$ cat src/rtl/cory_monitor.sv
// cory_monitor: passive observer of one valid/ready channel.
// Counts transfer/stall/idle cycles with saturating counters, tracks the data
// of the latest transfer, a wrapping sum of transferred data and the longest
// stall run, and raises sticky flags when a stalled beat is withdrawn or has
// its data changed before it is accepted. Nothing is driven onto the channel.
module cory_monitor #(
  parameter int N = 64,
  parameter int C = 32
) (
  input  logic         clk,
  input  logic         i_v,
  input  logic [N-1:0] i_d,
  input  logic         i_r,
  input  logic         reset_n,
  output logic [C-1:0] o_xfer_cnt,
  output logic [C-1:0] o_stall_cnt,
  output logic [C-1:0] o_idle_cnt,
  output logic [N-1:0] o_last_d,
  output logic [N-1:0] o_sum,
  output logic [15:0]  o_max_stall,
  output logic         o_err_drop,
  output logic         o_err_chg
);

  logic [C-1:0] xfer_q,  xfer_d;
  logic [C-1:0] stall_q, stall_d;
  logic [C-1:0] idle_q,  idle_d;
  logic [N-1:0] last_q,  last_d;
  logic [N-1:0] sum_q,   sum_d;
  logic [15:0]  max_q,   max_d;
  logic [15:0]  run_q,   run_d;
  logic         drop_q,  drop_d;
  logic         chg_q,   chg_d;
  logic         pend_q,  pend_d;
  logic [N-1:0] hold_q,  hold_d;

  // Saturating increment for the C-bit cycle counters.
  function automatic logic [C-1:0] sat_inc_c(input logic [C-1:0] v);
    return (v == {C{1'b1}}) ? v : v + C'(1);
  endfunction

  // Saturating increment for the 16-bit stall-run length.
  function automatic logic [15:0] sat_inc_16(input logic [15:0] v);
    return (v == 16'hFFFF) ? v : v + 16'd1;
  endfunction

  // Classify the current cycle and compute every next-state value.
  always_comb begin
    xfer_d  = xfer_q;
    stall_d = stall_q;
    idle_d  = idle_q;
    last_d  = last_q;
    sum_d   = sum_q;
    max_d   = max_q;
    run_d   = run_q;
    drop_d  = drop_q;
    chg_d   = chg_q;
    pend_d  = pend_q;
    hold_d  = hold_q;

    // A beat stalled last cycle: it must still be offered, with the same data.
    if (pend_q) begin
      if (!i_v) begin
        drop_d = 1'b1;
      end else if (i_d != hold_q) begin
        chg_d = 1'b1;
      end
    end

    if (i_v && i_r) begin
      xfer_d = sat_inc_c(xfer_q);
      last_d = i_d;
      sum_d  = sum_q + i_d;
      run_d  = 16'd0;
      pend_d = 1'b0;
    end else if (i_v) begin
      stall_d = sat_inc_c(stall_q);
      pend_d  = 1'b1;
      hold_d  = i_d;
      run_d   = sat_inc_16(run_q);
      if (run_d > max_q) begin
        max_d = run_d;
      end
    end else begin
      idle_d = sat_inc_c(idle_q);
      pend_d = 1'b0;
      run_d  = 16'd0;
    end
  end

  // State registers; asynchronous active-low reset clears everything.
  always_ff @(posedge clk or negedge reset_n) begin
    if (!reset_n) begin
      xfer_q  <= '0;
      stall_q <= '0;
      idle_q  <= '0;
      last_q  <= '0;
      sum_q   <= '0;
      max_q   <= '0;
      run_q   <= '0;
      drop_q  <= 1'b0;
      chg_q   <= 1'b0;
      pend_q  <= 1'b0;
      hold_q  <= '0;
    end else begin
      xfer_q  <= xfer_d;
      stall_q <= stall_d;
      idle_q  <= idle_d;
      last_q  <= last_d;
      sum_q   <= sum_d;
      max_q   <= max_d;
      run_q   <= run_d;
      drop_q  <= drop_d;
      chg_q   <= chg_d;
      pend_q  <= pend_d;
      hold_q  <= hold_d;
    end
  end

  assign o_xfer_cnt  = xfer_q;
  assign o_stall_cnt = stall_q;
  assign o_idle_cnt  = idle_q;
  assign o_last_d    = last_q;
  assign o_sum       = sum_q;
  assign o_max_stall = max_q;
  assign o_err_drop  = drop_q;
  assign o_err_chg   = chg_q;

endmodule

$ cat config.mk
export PLATFORM = ihp-sg13g2
export DESIGN_NAME = cory_monitor
export DESIGN_NICKNAME = d
export VERILOG_FILES = /design/src/rtl/cory_monitor.sv
export SDC_FILE = /design/constraint.sdc
export NUM_CORES = 1
export LEC_CHECK = 0
export ABC_CLOCK_PERIOD_IN_PS = 2270
export BUFFER_PORTS_ARGS = -buffer_cell sg13g2_buf_2
export CORE_UTILIZATION = 30
export CTS_CLUSTER_DIAMETER = 80
export DETAILED_ROUTE_END_ITERATION = 10
export REMOVE_ABC_BUFFERS = 1
export SLEW_MARGIN = 15
export SYNTH_ARGS = -nofsm -noshare
export SYNTH_HDL_FRONTEND = slang
export SYNTH_SLANG_ARGS = --single-unit
$ cat constraint.sdc
create_clock -name clk -period 2.27 [get_ports clk]
set_input_delay 0 -clock clk [delete_from_list [all_inputs] [get_ports clk]]
set_output_delay 0 -clock clk [all_outputs]
set_load 0.02 [all_outputs]
Word level (Yosys, flattened, before mapping)

Cells that the tools add are included.

Memory bits (read-only): 0
Bits in latches: 0
Input port bits: 68
RAM bits: 0
Output and inout port bits: 242
Bits in registers: 323
Logic and storage cells: 40
Memories kept: 0

Reductions and logical operators: 8
Equality and inequality tests: 5
$lt $le $gt $ge: 1
Shift operators: 0
Divide/modulo/power cells: 0
Bitwise logic cells: 5
Mux-type cells: 5
$mul: 0
Add/sub/neg operators: 5

Operators with widths:

| cell                                           | count |
|---|---|
| adder 32 x 1 -> 32 bit (second input constant) | 3 |
| equality test 32 bit (second input constant)   | 3 |
| adder 64 bit                                   | 1 |
| != test 64 bit                                 | 1 |
| 2-to-1 mux 16 bit                              | 3 |
| adder 16 x 1 -> 16 bit (second input constant) | 1 |
| equality test 16 bit (second input constant)   | 1 |
| greater-than comparator 16 bit                 | 1 |
| AND reduction 3 bit                            | 4 |
| AND reduction 2 bit                            | 3 |
| NOT 1 bit                                      | 5 |
| 2-to-1 mux 1 bit                               | 2 |
| logical AND 1 bit                              | 1 |

Depth between registers and ports, before layout

Gate-level depths: netlist (run 1).

Word-level depth: 4
Gate-level depth with buffers: 19
Mapped depth without buffers: 13

Worst setup path after synthesis (run 1)

No wires, ideal clock.

Path type: register -> register
Start: reg sum_q[7] (netlist: o_sum[7])
End: reg sum_q[56] (netlist: o_sum[56])
Path buffers: 3
Arrival: 2.122 ns
Library setup time: 0.124 ns
Clock period less this slack: 2.246 ns
Slack: 0.024 ns
Cell stages (with the launch flop): 17
Required time: 2.146 ns
Path through: dfrbpq_1 buf_8 xnor2_1 or4_1 a221oi_1 a221oi_1 buf_4 or3_1 buf_4 nand4_1 nand4_1 a21oi_2 a21oi_2 o21ai_1 nor2_1 mux2_1 or4_1

Longest elaborated chain between the ends: 1

RTL lines:

| element                | line | RTL |
|---|---|---|
| start, declared        | 29   | `logic [N-1:0] sum_q, sum_d;` |
| start signal, assigned | 110  | `sum_q <= sum_d;` |
| adder 64 bit           | 73   | `sum_d = sum_q + i_d;` |

Every way passes these cells.
A chain may end at the register's enable or synchronous reset.

Worst setup path after layout (run 1)

Start: reg sum_q[3] (netlist: o_sum[3])
End: reg sum_q[59] (netlist: o_sum[59])

Same word-level chain as after synthesis.

==> flow_summary.json, run 1 <==
{
  "outcome": "finished, final reports clean",
  "worstPathRequired_ns": 2.42,
  "cts.clk_slew.worst_paths_ns": 0.02,
  "powerDensity_nw_per_um2": 524.2,
  "fin_area_um2": 40880,
  "swShare_pct": 27.55,
  "max_slew.worst_pin.slew_ns": 0.3759,
  "vias": 15480,
  "crit_arrival_ns": 2.41,
  "drc": 0,
  "crit_slowest_cell": "a221oi_1",
  "grt_pass1_wl_um": 117900,
  "internal-power_mw": 15.52,
  "wire_per_inst_um": 31.69,
  "grt_pass1_vias": 15810,
  "ios": 310,
  "root_buffer": "buf_16",
  "die_h_um": 375.3,
  "drive_gt1_share_pct": 18.07,
  "cp_cell_sequence": "and2_1, a221oi_1, buf_1, a22oi_1, o21ai_1, nand2_2, a221oi_1, o21ai_1, buf_8, a21o_2, a221oi_1, o21ai_1, buf_4, a221oi_1, xnor2_1",
  "synthCells": 2084,
  "gr-total-overflow": 0,
  "diodes": 0,
  "via_per_inst": 6.107,
  "htreeDepth": 3,
  "startpoint_type": "flop",
  "firstDrtPassIters": 5,
  "pwr-share-comb_pct": 27.7,
  "synth-seq-area-share_pct": 45.56,
  "die_x_um": 375.3,
  "final_cells": 2535,
  "cp_common_cell": "a221oi_1",
  "leakage_nw": 4850,
  "metal2_usage_pct": 17.19,
  "worstHoldPathType": "in -> async",
  "p_clk_share_pct": 26.5,
  "synth_area_per_cell_um2": 16.67,
  "place_congestion": 0.5268,
  "dpl-instance-area_um2": 37000,
  "grt_max_degree": 9,
  "cts_made_buffers": 53,
  "final_common_cell": "buf_2",
  "hold_violations": 0,
  "rows": 89,
  "drtIter0Drc": 748,
  "nWellTaps": 0,
  "layout_common_cells": "buf_2 (331), dfrbpq_1 (315), buf_1 (262)",
  "nNetsFinal": 2591,
  "clkLatencyLatePin_ns": 0.28,
  "power_mw": 21.43,
  "ys_top_cells_by_area": "dfrbpq_1 (46%), xnor2_1 (9.9%), mux2_1 (6.0%), buf_1 (3.9%), nand2_1 (3.9%)",
  "slew_headroom_pct": 85.01,
  "use_metal4_pct": 0.02970,
  "core_area_um2": 114300,
  "ant_nets": 0,
  "cts_buffer_depth": 3,
  "clock-sinks": 323,
  "numPortBuffers": 309,
  "crit_family": "compound AO/OA/AOI/OAI gates",
  "clock_skew_ns": 0.01097,
  "timing.fmax_ghz": 0.4434,
  "holdWs_ns": 0.02853,
  "hpwl_um": 64100,
  "antenna_found_initial": 0,
  "slowest_delay_ns": 0.24,
  "post-route-period-util_pct": 99.35,
  "wl_metal4_um": 1330,
  "fin_crit_ns": 2.255,
  "synthToLayoutAreaGrowth_pct": 17.71,
  "rsz0062_at_grt": "true",
  "wl_um": 80340,
  "drv_fanout": 0,
  "yosysTopAreaCellShare_pct": 45.56,
  "worst-path-max-fanout": 5,
  "vdd_drop_max_v": 0.04625,
  "drv_cap": 0,
  "wl_metal3_um": 36880,
  "yosysUniqueCellTypes": 39,
  "start_util_pct": 30.38,
  "dp.cells": 2388,
  "slew_viol_final": 0,
  "setup_tns_ns": 0,
  "worstSetupPathType": "reg -> reg",
  "setup_viol": 0,
  "critical_path_buf_inv_count": 3,
  "tritoncts": "built",
  "pwr-share-seq_pct": 45.8,
  "metal2_length_um": 42120,
  "netlist_area_um2": 34730,
  "gr-usage-all-layers_pct": 7.184,
  "yosys_warnings": 1,
  "synthFlopType": "dfrbpq_1",
  "grtUsagemetal3_pct": 11.98,
  "crit_path_end_kind": "flop",
  "busiest_layer": "Metal2",
  "synth_area_leader_cell": "dfrbpq_1",
  "dieArea_um2": 140800,
  "p_sw_mw": 5.905,
  "ys_ff_latch": 323
}
## Yosys cell counts, types with 31 or more instances
cell	count
a21o_1	41
a21oi_1	98
and2_1	63
buf_1	189
buf_2	31
dfrbpq_1	323
inv_1	56
mux2_1	115
nand2_1	187
nand3_1	65
nand4_1	59
nor2_1	117
nor3_1	41
o21ai_1	132
xnor2_1	236
xor2_1	72
## state kept, by name, indices dropped and copies added, names as in the netlist, 16 cells and up
signal       flops
o_stall_cnt     32
o_idle_cnt      32
hold_q          64
run_q           16
o_xfer_cnt      32
o_last_d        64
o_sum           64
o_max_stall     16
## worst reg2reg max path, delay by kind of cell (launching register included)
kind                      cells  stage delay [ns]
DFF                           1             0.18
and+or+nand+nor               2             0.15
buffers and inverters         3             0.32
xor gates and xnor gates      1             0.12
AOI/OAI and AO/OA             9             1.35
## per-stage QoR
step	util (%)	setup slack, ns
floorplan	-	-0.9441
global placement	32.36	0.0001419
detailed placement	32.36	-0.07875
CTS	35.33	0.003187
global route	35.76	-0.1491
finish	35.76	0.01473
## area by class of cell
class | instances | area, um^2
Clock inverter | 8 | 61.69
Multi-Input combinational cell | 1448 | 16270
Inverter | 56 | 304.8
Fill cell | 7251 | 73450
Clock buffer | 59 | 2676
Sequential cell | 323 | 15840
Timing Repair Buffer | 641 | 5732
## routing by layer
metal | vias up | share of wire, %
Metal5 | - | 0.010
Metal4 | 2 | 1.7
Metal3 | 223 | 46
Metal2 | 7159 | 52
Metal1 | 8096 | -
## timing repair
action | in CTS | in global routing
resized for setup | 5 | 43
hold buffers | 36 | 1
endpoints found under the setup margin | 4 | 39
hold endpoints to repair | 51 | 1
setup buffers | 7 | 40
pin swaps | 10 | 64
## worst paths after layout
path                            slack, ns  cells past startpoint    startpoint              to
worst max register to register       0.01                     15      o_sum[3]       o_sum[59]
worst max-delay path                 0.01                     15      o_sum[3]       o_sum[59]
min in group clk                     0.04                      3       i_d[30]    o_last_d[30]
max in group asynchronous            1.46                      5       reset_n  o_max_stall[1]
worst min-delay path                 0.03                      1       reset_n  o_idle_cnt[23]
worst min register to register       0.28                      2  o_last_d[37]    o_last_d[37]
## power by group through the flow
stage	clock network, mW	registers, mW	logic (mW)
floorplan	0	10.4	2.88
global placement	0	9.83	5.66
detailed placement	0	9.85	5.69
CTS	5.72	9.82	5.77
global route	5.92	9.93	6.53
finish	5.68	9.82	5.94
## logic make-up after synthesis
logic type	count (synthesis)	synth area share, %
buf+inv	313	7.946
mux	117	6.122
compound gates	316	9.240
flops	323	45.56
xor+xnor	308	12.87
simple gates	707	18.26
(Power assumes the default switching activity.)
==> inputs of run 2 (changes only) <==
--- a/config.mk
+++ b/config.mk
@@ -10,7 +10,6 @@
 export CORE_UTILIZATION = 30
 export CTS_CLUSTER_DIAMETER = 80
 export DETAILED_ROUTE_END_ITERATION = 10
-export REMOVE_ABC_BUFFERS = 1
 export SLEW_MARGIN = 15
 export SYNTH_ARGS = -nofsm -noshare
 export SYNTH_HDL_FRONTEND = slang
==> flow_summary.json, run 2 (synthesis gave the netlist of run 1 again) <==
{
  "fin_crit_ns": 2.332,
  "drv_cap": 0,
  "rsz0062_at_grt": "true",
  "dp.cells": 2437,
  "via_per_inst": 6.009,
  "r2r_cells": 15,
  "die_h_um": 375.3,
  "drc": 0,
  "tritoncts": "built",
  "multi_input_area_um2": 16310,
  "worst-path-max-fanout": 5,
  "drtIter0Drc": 691,
  "post-route-period-util_pct": 102.7,
  "synth_nets": 2152,
  "worstPathRequired_ns": 2.44,
  "clkLatencyLatePin_ns": 0.29,
  "final_common_cell": "buf_2",
  "dpl_worst_slack_ns": -0.06289,
  "leakage_nw": 4825,
  "diodes": 0,
  "drive_gt1_share_pct": 18.63,
  "cts_buffer_depth": 3,
  "seqCellArea_um2": 15840,
  "powerDensity_nw_per_um2": 529.4,
  "internal-power_mw": 15.87,
  "p_clk_share_pct": 27.0,
  "final_cells": 2582,
  "worstHoldPathType": "in -> reg",
  "crit-reg2reg-launch": "o_sum[1]",
  "layout_common_cells": "buf_2 (342), dfrbpq_1 (315), buf_1 (294)",
  "pwr-share-seq_pct": 44.6,
  "wl_um": 83760,
  "rows": 89,
  "grt_pass1_vias": 16150,
  "cp_num_cells": 17,
  "power_mw": 21.92,
  "hold_violations": 0,
  "cp_common_cell": "a221oi_1",
  "ant_nets": 0,
  "htreeDepth": 3,
  "setup_viol": 8,
  "slowest_delay_ns": 0.36,
  "gr-total-overflow": 0,
  "cp_cell_sequence": "dlygate4sd3_1, buf_2, a221oi_1, a221oi_1, a221oi_1, buf_4, or3_1, nand4_1, buf_2, nand3_1, nand3_1, a221oi_1, buf_1, o21ai_1, xor2_1, nand2_1, xnor2_1",
  "p_sw_mw": 6.049,
  "slew_viol_final": 0,
  "numPortBuffers": 309,
  "grt_max_degree": 9,
  "gr-usage-all-layers_pct": 7.567,
  "timing.fmax_ghz": 0.4288,
  "nWellTaps": 0,
  "synthToLayoutAreaGrowth_pct": 19.22,
  "critical_path_buf_inv_count": 5,
  "clock_skew_ns": 0.006955,
  "timing.critical_path.to": "o_sum[44]",
  "antenna_found_initial": 0,
  "vdd_drop_max_v": 0.01147,
  "nNetsFinal": 2636,
  "crit_path_end_kind": "flop",
  "firstDrtPassIters": 4,
  "ios": 310,
  "clock-sinks": 323,
  "r2r-end": "o_sum[44]",
  "violations": "setup timing",
  "crit_family": "buffers and inverters",
  "swShare_pct": 27.59,
  "num-fill-cells": 7222,
  "cts_made_buffers": 55,
  "crit_arrival_ns": 2.50,
  "dieArea_um2": 140800,
  "start_util_pct": 30.38,
  "pwr-share-comb_pct": 28.3,
  "cts.clk_slew.worst_paths_ns": 0.03,
  "worstSetupPathType": "in -> reg",
  "root_buffer": "buf_16",
  "outcome": "finished, violations left",
  "drv_fanout": 0,
  "vias": 15520,
  "hpwl_um": 67340,
  "wire_per_inst_um": 32.44,
  "slew_headroom_pct": 86.87,
  "max_slew.worst_pin.slew_ns": 0.3291,
  "r2r_slack_ns": -0.06,
  "startpoint": "i_d[2]",
  "core_area_um2": 114300,
  "grt_pass1_wl_um": 122800,
  "holdWs_ns": 0.01958,
  "die_x_um": 375.3,
  "crit_slowest_cell": "dlygate4sd3_1",
  "place_congestion": 0.5418,
  "startpoint_type": "input pin",
  "setup_ws_ns": -0.06191,
  "setup_tns_ns": -0.2200
}
==> run 2: cell count changes in the layout (fill, tap and decap cells not counted), moves of 3 or more <==
| cell | change |
|---|---|
| buf_2 | +11 |
| a21oi_2 | +5 |
| dlygate4sd3_1 | -3 |
| buf_1 | +32 |
| buf_16 | +3 |
| a21oi_1 | -5 |
==> run 2: worst min path at each step <==
stage | slack (ns) | end | cells past startpoint | from
after CTS | 0.003 | pend_q | 3 | i_r
after detailed placement | 0.23 | o_last_d[27] | 2 | i_d[27]
after global routing | 0.006 | o_sum[4] | 4 | i_d[4]
final | 0.02 | pend_q | 3 | i_r
after global placement | 0.23 | o_last_d[27] | 2 | i_d[27]
after floorplan | 0.1 | hold_q[0] | 0 | reset_n
==> run 2: area by class of cell <==
type	instances	area share [%]
Multi-Input combinational cell	1448	39.39
Clock buffer	62	6.792
Sequential cell	323	38.25
Inverter	56	0.7361
Clock inverter	9	0.1621
Timing Repair Buffer	684	14.67
==> run 2: repair_timing <==
action,CTS,global route
hold endpoints to repair,44,0
gates cloned,0,0
setup buffers,13,32
hold buffers,34,0
pin swaps,21,62
endpoints found under the setup margin,32,49
resized for setup,9,54
==> run 2: tightest hold or removal path: cells and delay by family <==
kind / cells / cell delay (ns)
buf+inv: 2 / 0.17
simple gates: 1 / 0.07
==> run 2: power groups by stage <==
| stage | logic, mW | registers, mW | clock network (mW) |
|---|---|---|---|
| final | 6.21 | 9.78 | 5.93 |
| after global placement | 5.85 | 9.80 | 0 |
| after detailed placement | 5.90 | 9.82 | 0 |
| after CTS | 6.02 | 9.77 | 5.98 |
| after global routing | 6.82 | 9.89 | 6.22 |
| after floorplan | 3.85 | 9.98 | 0 |
==> run 2: per-stage QoR <==
step | util [%] | cell area, um^2
finish | 36.22 | 41410
global route | 36.22 | 41410
CTS | 35.82 | 40960
detailed placement | 32.70 | 37380
global placement | 32.70 | 37380
floorplan | - | 34730
==> run 2: layer usage <==
layer,vias up,GRT usage [%],wire length (um)
Metal4,5,0.06534,1399
Metal5,-,0,44
Metal1,8189,-,-
Metal2,7118,17.55,42820
Metal3,203,13.03,39490
==> inputs of run 3 (changes only) <==
--- a/config.mk
+++ b/config.mk
@@ -10,6 +10,7 @@
 export CORE_UTILIZATION = 30
 export CTS_CLUSTER_DIAMETER = 80
 export DETAILED_ROUTE_END_ITERATION = 10
+export HOLD_SLACK_MARGIN = 0.02
 export SLEW_MARGIN = 15
 export SYNTH_ARGS = -nofsm -noshare
 export SYNTH_HDL_FRONTEND = slang
==> flow_summary.json, run 3 (synthesis gave the netlist of run 1 again) <==
{
  "pwr-share-seq_pct": 44.6,
  "setup_ws_ns": -0.05671,
  "vdd_drop_max_v": 0.01147,
  "cp_cell_sequence": "dlygate4sd3_1, buf_2, a221oi_1, a221oi_1, a221oi_1, buf_4, or3_1, nand4_1, buf_2, nand3_1, nand3_1, a221oi_1, buf_1, o21ai_1, xor2_1, nand2_1, xnor2_1",
  "rows": 89,
  "synth_nets": 2152,
  "antenna_found_initial": 0,
  "drv_fanout": 0,
  "wl_metal3_um": 39510,
  "grt_pass1_wl_um": 122900,
  "clock_skew_ns": 0.007681,
  "crit_family": "buffers and inverters",
  "max_slew.worst_pin.slew_ns": 0.3291,
  "diodes": 0,
  "die_h_um": 375.3,
  "worst-path-max-fanout": 5,
  "cts_buffer_depth": 3,
  "p_clk_share_pct": 27.0,
  "leakage_nw": 4822,
  "powerDensity_nw_per_um2": 528.5,
  "root_buffer": "buf_16",
  "dpl-instance-area_um2": 37380,
  "drv_cap": 0,
  "internal-power_mw": 15.87,
  "wire_per_inst_um": 32.39,
  "cp_common_cell": "a221oi_1",
  "worstPathRequired_ns": 2.44,
  "hold_violations": 0,
  "p_sw_mw": 6.051,
  "critical_path_buf_inv_count": 5,
  "cts_made_buffers": 55,
  "nWellTaps": 0,
  "wl_metal4_um": 1419,
  "numPortBuffers": 309,
  "pwr-share-comb_pct": 28.4,
  "grt_max_degree": 9,
  "holdWs_ns": 0.06493,
  "dieArea_um2": 140800,
  "clock-sinks": 323,
  "swShare_pct": 27.60,
  "place_congestion": 0.5418,
  "hpwl_um": 67340,
  "drc": 0,
  "fin_crit_ns": 2.327,
  "outcome": "finished, violations left",
  "core_area_um2": 114300,
  "layout_common_cells": "buf_2 (342), dfrbpq_1 (315), buf_1 (294)",
  "clkLatencyLatePin_ns": 0.29,
  "grt_pass1_vias": 16170,
  "nNetsFinal": 2641,
  "fin_area_um2": 41490,
  "final_common_cell": "buf_2",
  "start_util_pct": 30.38,
  "slowest_delay_ns": 0.36,
  "crit_path_end_kind": "flop",
  "timing.fmax_ghz": 0.4298,
  "tritoncts": "built",
  "gr-usage-all-layers_pct": 7.569,
  "startpoint_type": "input pin",
  "worstHoldPathType": "in -> reg",
  "slew_viol_final": 0,
  "violations": "setup timing",
  "firstDrtPassIters": 5,
  "drive_gt1_share_pct": 18.59,
  "ios": 310,
  "via_per_inst": 6.002,
  "ant_nets": 0,
  "synthToLayoutAreaGrowth_pct": 19.45,
  "vias": 15530,
  "crit_arrival_ns": 2.49,
  "setup_viol": 9,
  "dpl_worst_slack_ns": -0.06289,
  "drtIter0Drc": 698,
  "worstSetupPathType": "in -> reg",
  "crit_slowest_cell": "dlygate4sd3_1",
  "slew_headroom_pct": 86.88,
  "metal2_length_um": 42860,
  "post-route-period-util_pct": 102.5,
  "gr-total-overflow": 0,
  "die_x_um": 375.3,
  "wl_um": 83790,
  "cts.clk_slew.worst_paths_ns": 0.03,
  "htreeDepth": 3,
  "power_mw": 21.93,
  "rsz0062_at_grt": "true"
}
run 3: changes by cell type in the layout (fill, tap and decap cells not counted):
cell and delta:
dlygate4sd3_1 +5
run 3: worst min-delay path, cell delays in order:
cell and delay (ns):
buf_2 0.11, inv_1 0.12, o21ai_1 0.08
run 3: worst paths after layout:
| path | from | end | slack (ns) | depth (start not counted) |
|---|---|---|---|---|
| setup / recovery | i_d[2] | o_sum[44] | -0.06 | 17 |
| hold / removal | i_d[47] | o_last_d[47] | 0.06 | 3 |
| min in group asynchronous | reset_n | o_idle_cnt[25] | 0.09 | 2 |
| hold reg to reg | o_last_d[47] | o_last_d[47] | 0.28 | 2 |
| setup reg to reg | o_sum[1] | o_sum[44] | -0.06 | 15 |
| max in group asynchronous | reset_n | hold_q[1] | 1.41 | 4 |
run 3: layer usage:
layer   global-route usage (%)  vias to the layer above
Metal1                       -                     8202
Metal2                   17.56                     7110
Metal3                   13.03                      212
Metal4                 0.06534                        2
Metal5                       0                        -
run 3: power groups by stage:
| stage | combinational (mW) | clock, mW | sequential [mW] |
|---|---|---|---|
| final | 6.22 | 5.93 | 9.78 |
| after detailed placement | 5.90 | 0 | 9.82 |
| after CTS | 6.03 | 5.98 | 9.77 |
| after global placement | 5.85 | 0 | 9.80 |
| after global routing | 6.83 | 6.22 | 9.89 |
| after floorplan | 3.85 | 0 | 9.98 |
run 3: per-stage QoR:
step	util, %	TNS [ns]	std cells
finish	36.29	-0.2227	2587
global route	36.29	-2.865	2587
CTS	35.90	-0.02527	2559
detailed placement	32.70	-0.7301	2437
global placement	32.70	-0.08609	2437
floorplan	-	0	2084
run 3: layout make-up:
class                      count  area [um^2]
sequential                   323        15840
multi-input combinational   1448        16310
inverter                      56        304.8
clock buffer                  62         2812
timing repair buffer         689         6158
clock inverter                 9        67.13
fill                        7215        72840
run 3: what timing repair did:
action / in CTS / in global routing
hold buffers: 39 / 0
resized for setup: 9 / 54
setup buffers: 13 / 32
setup endpoints to repair: 32 / 49
endpoints found under the hold margin: 59 / 0
pin swaps: 21 / 62
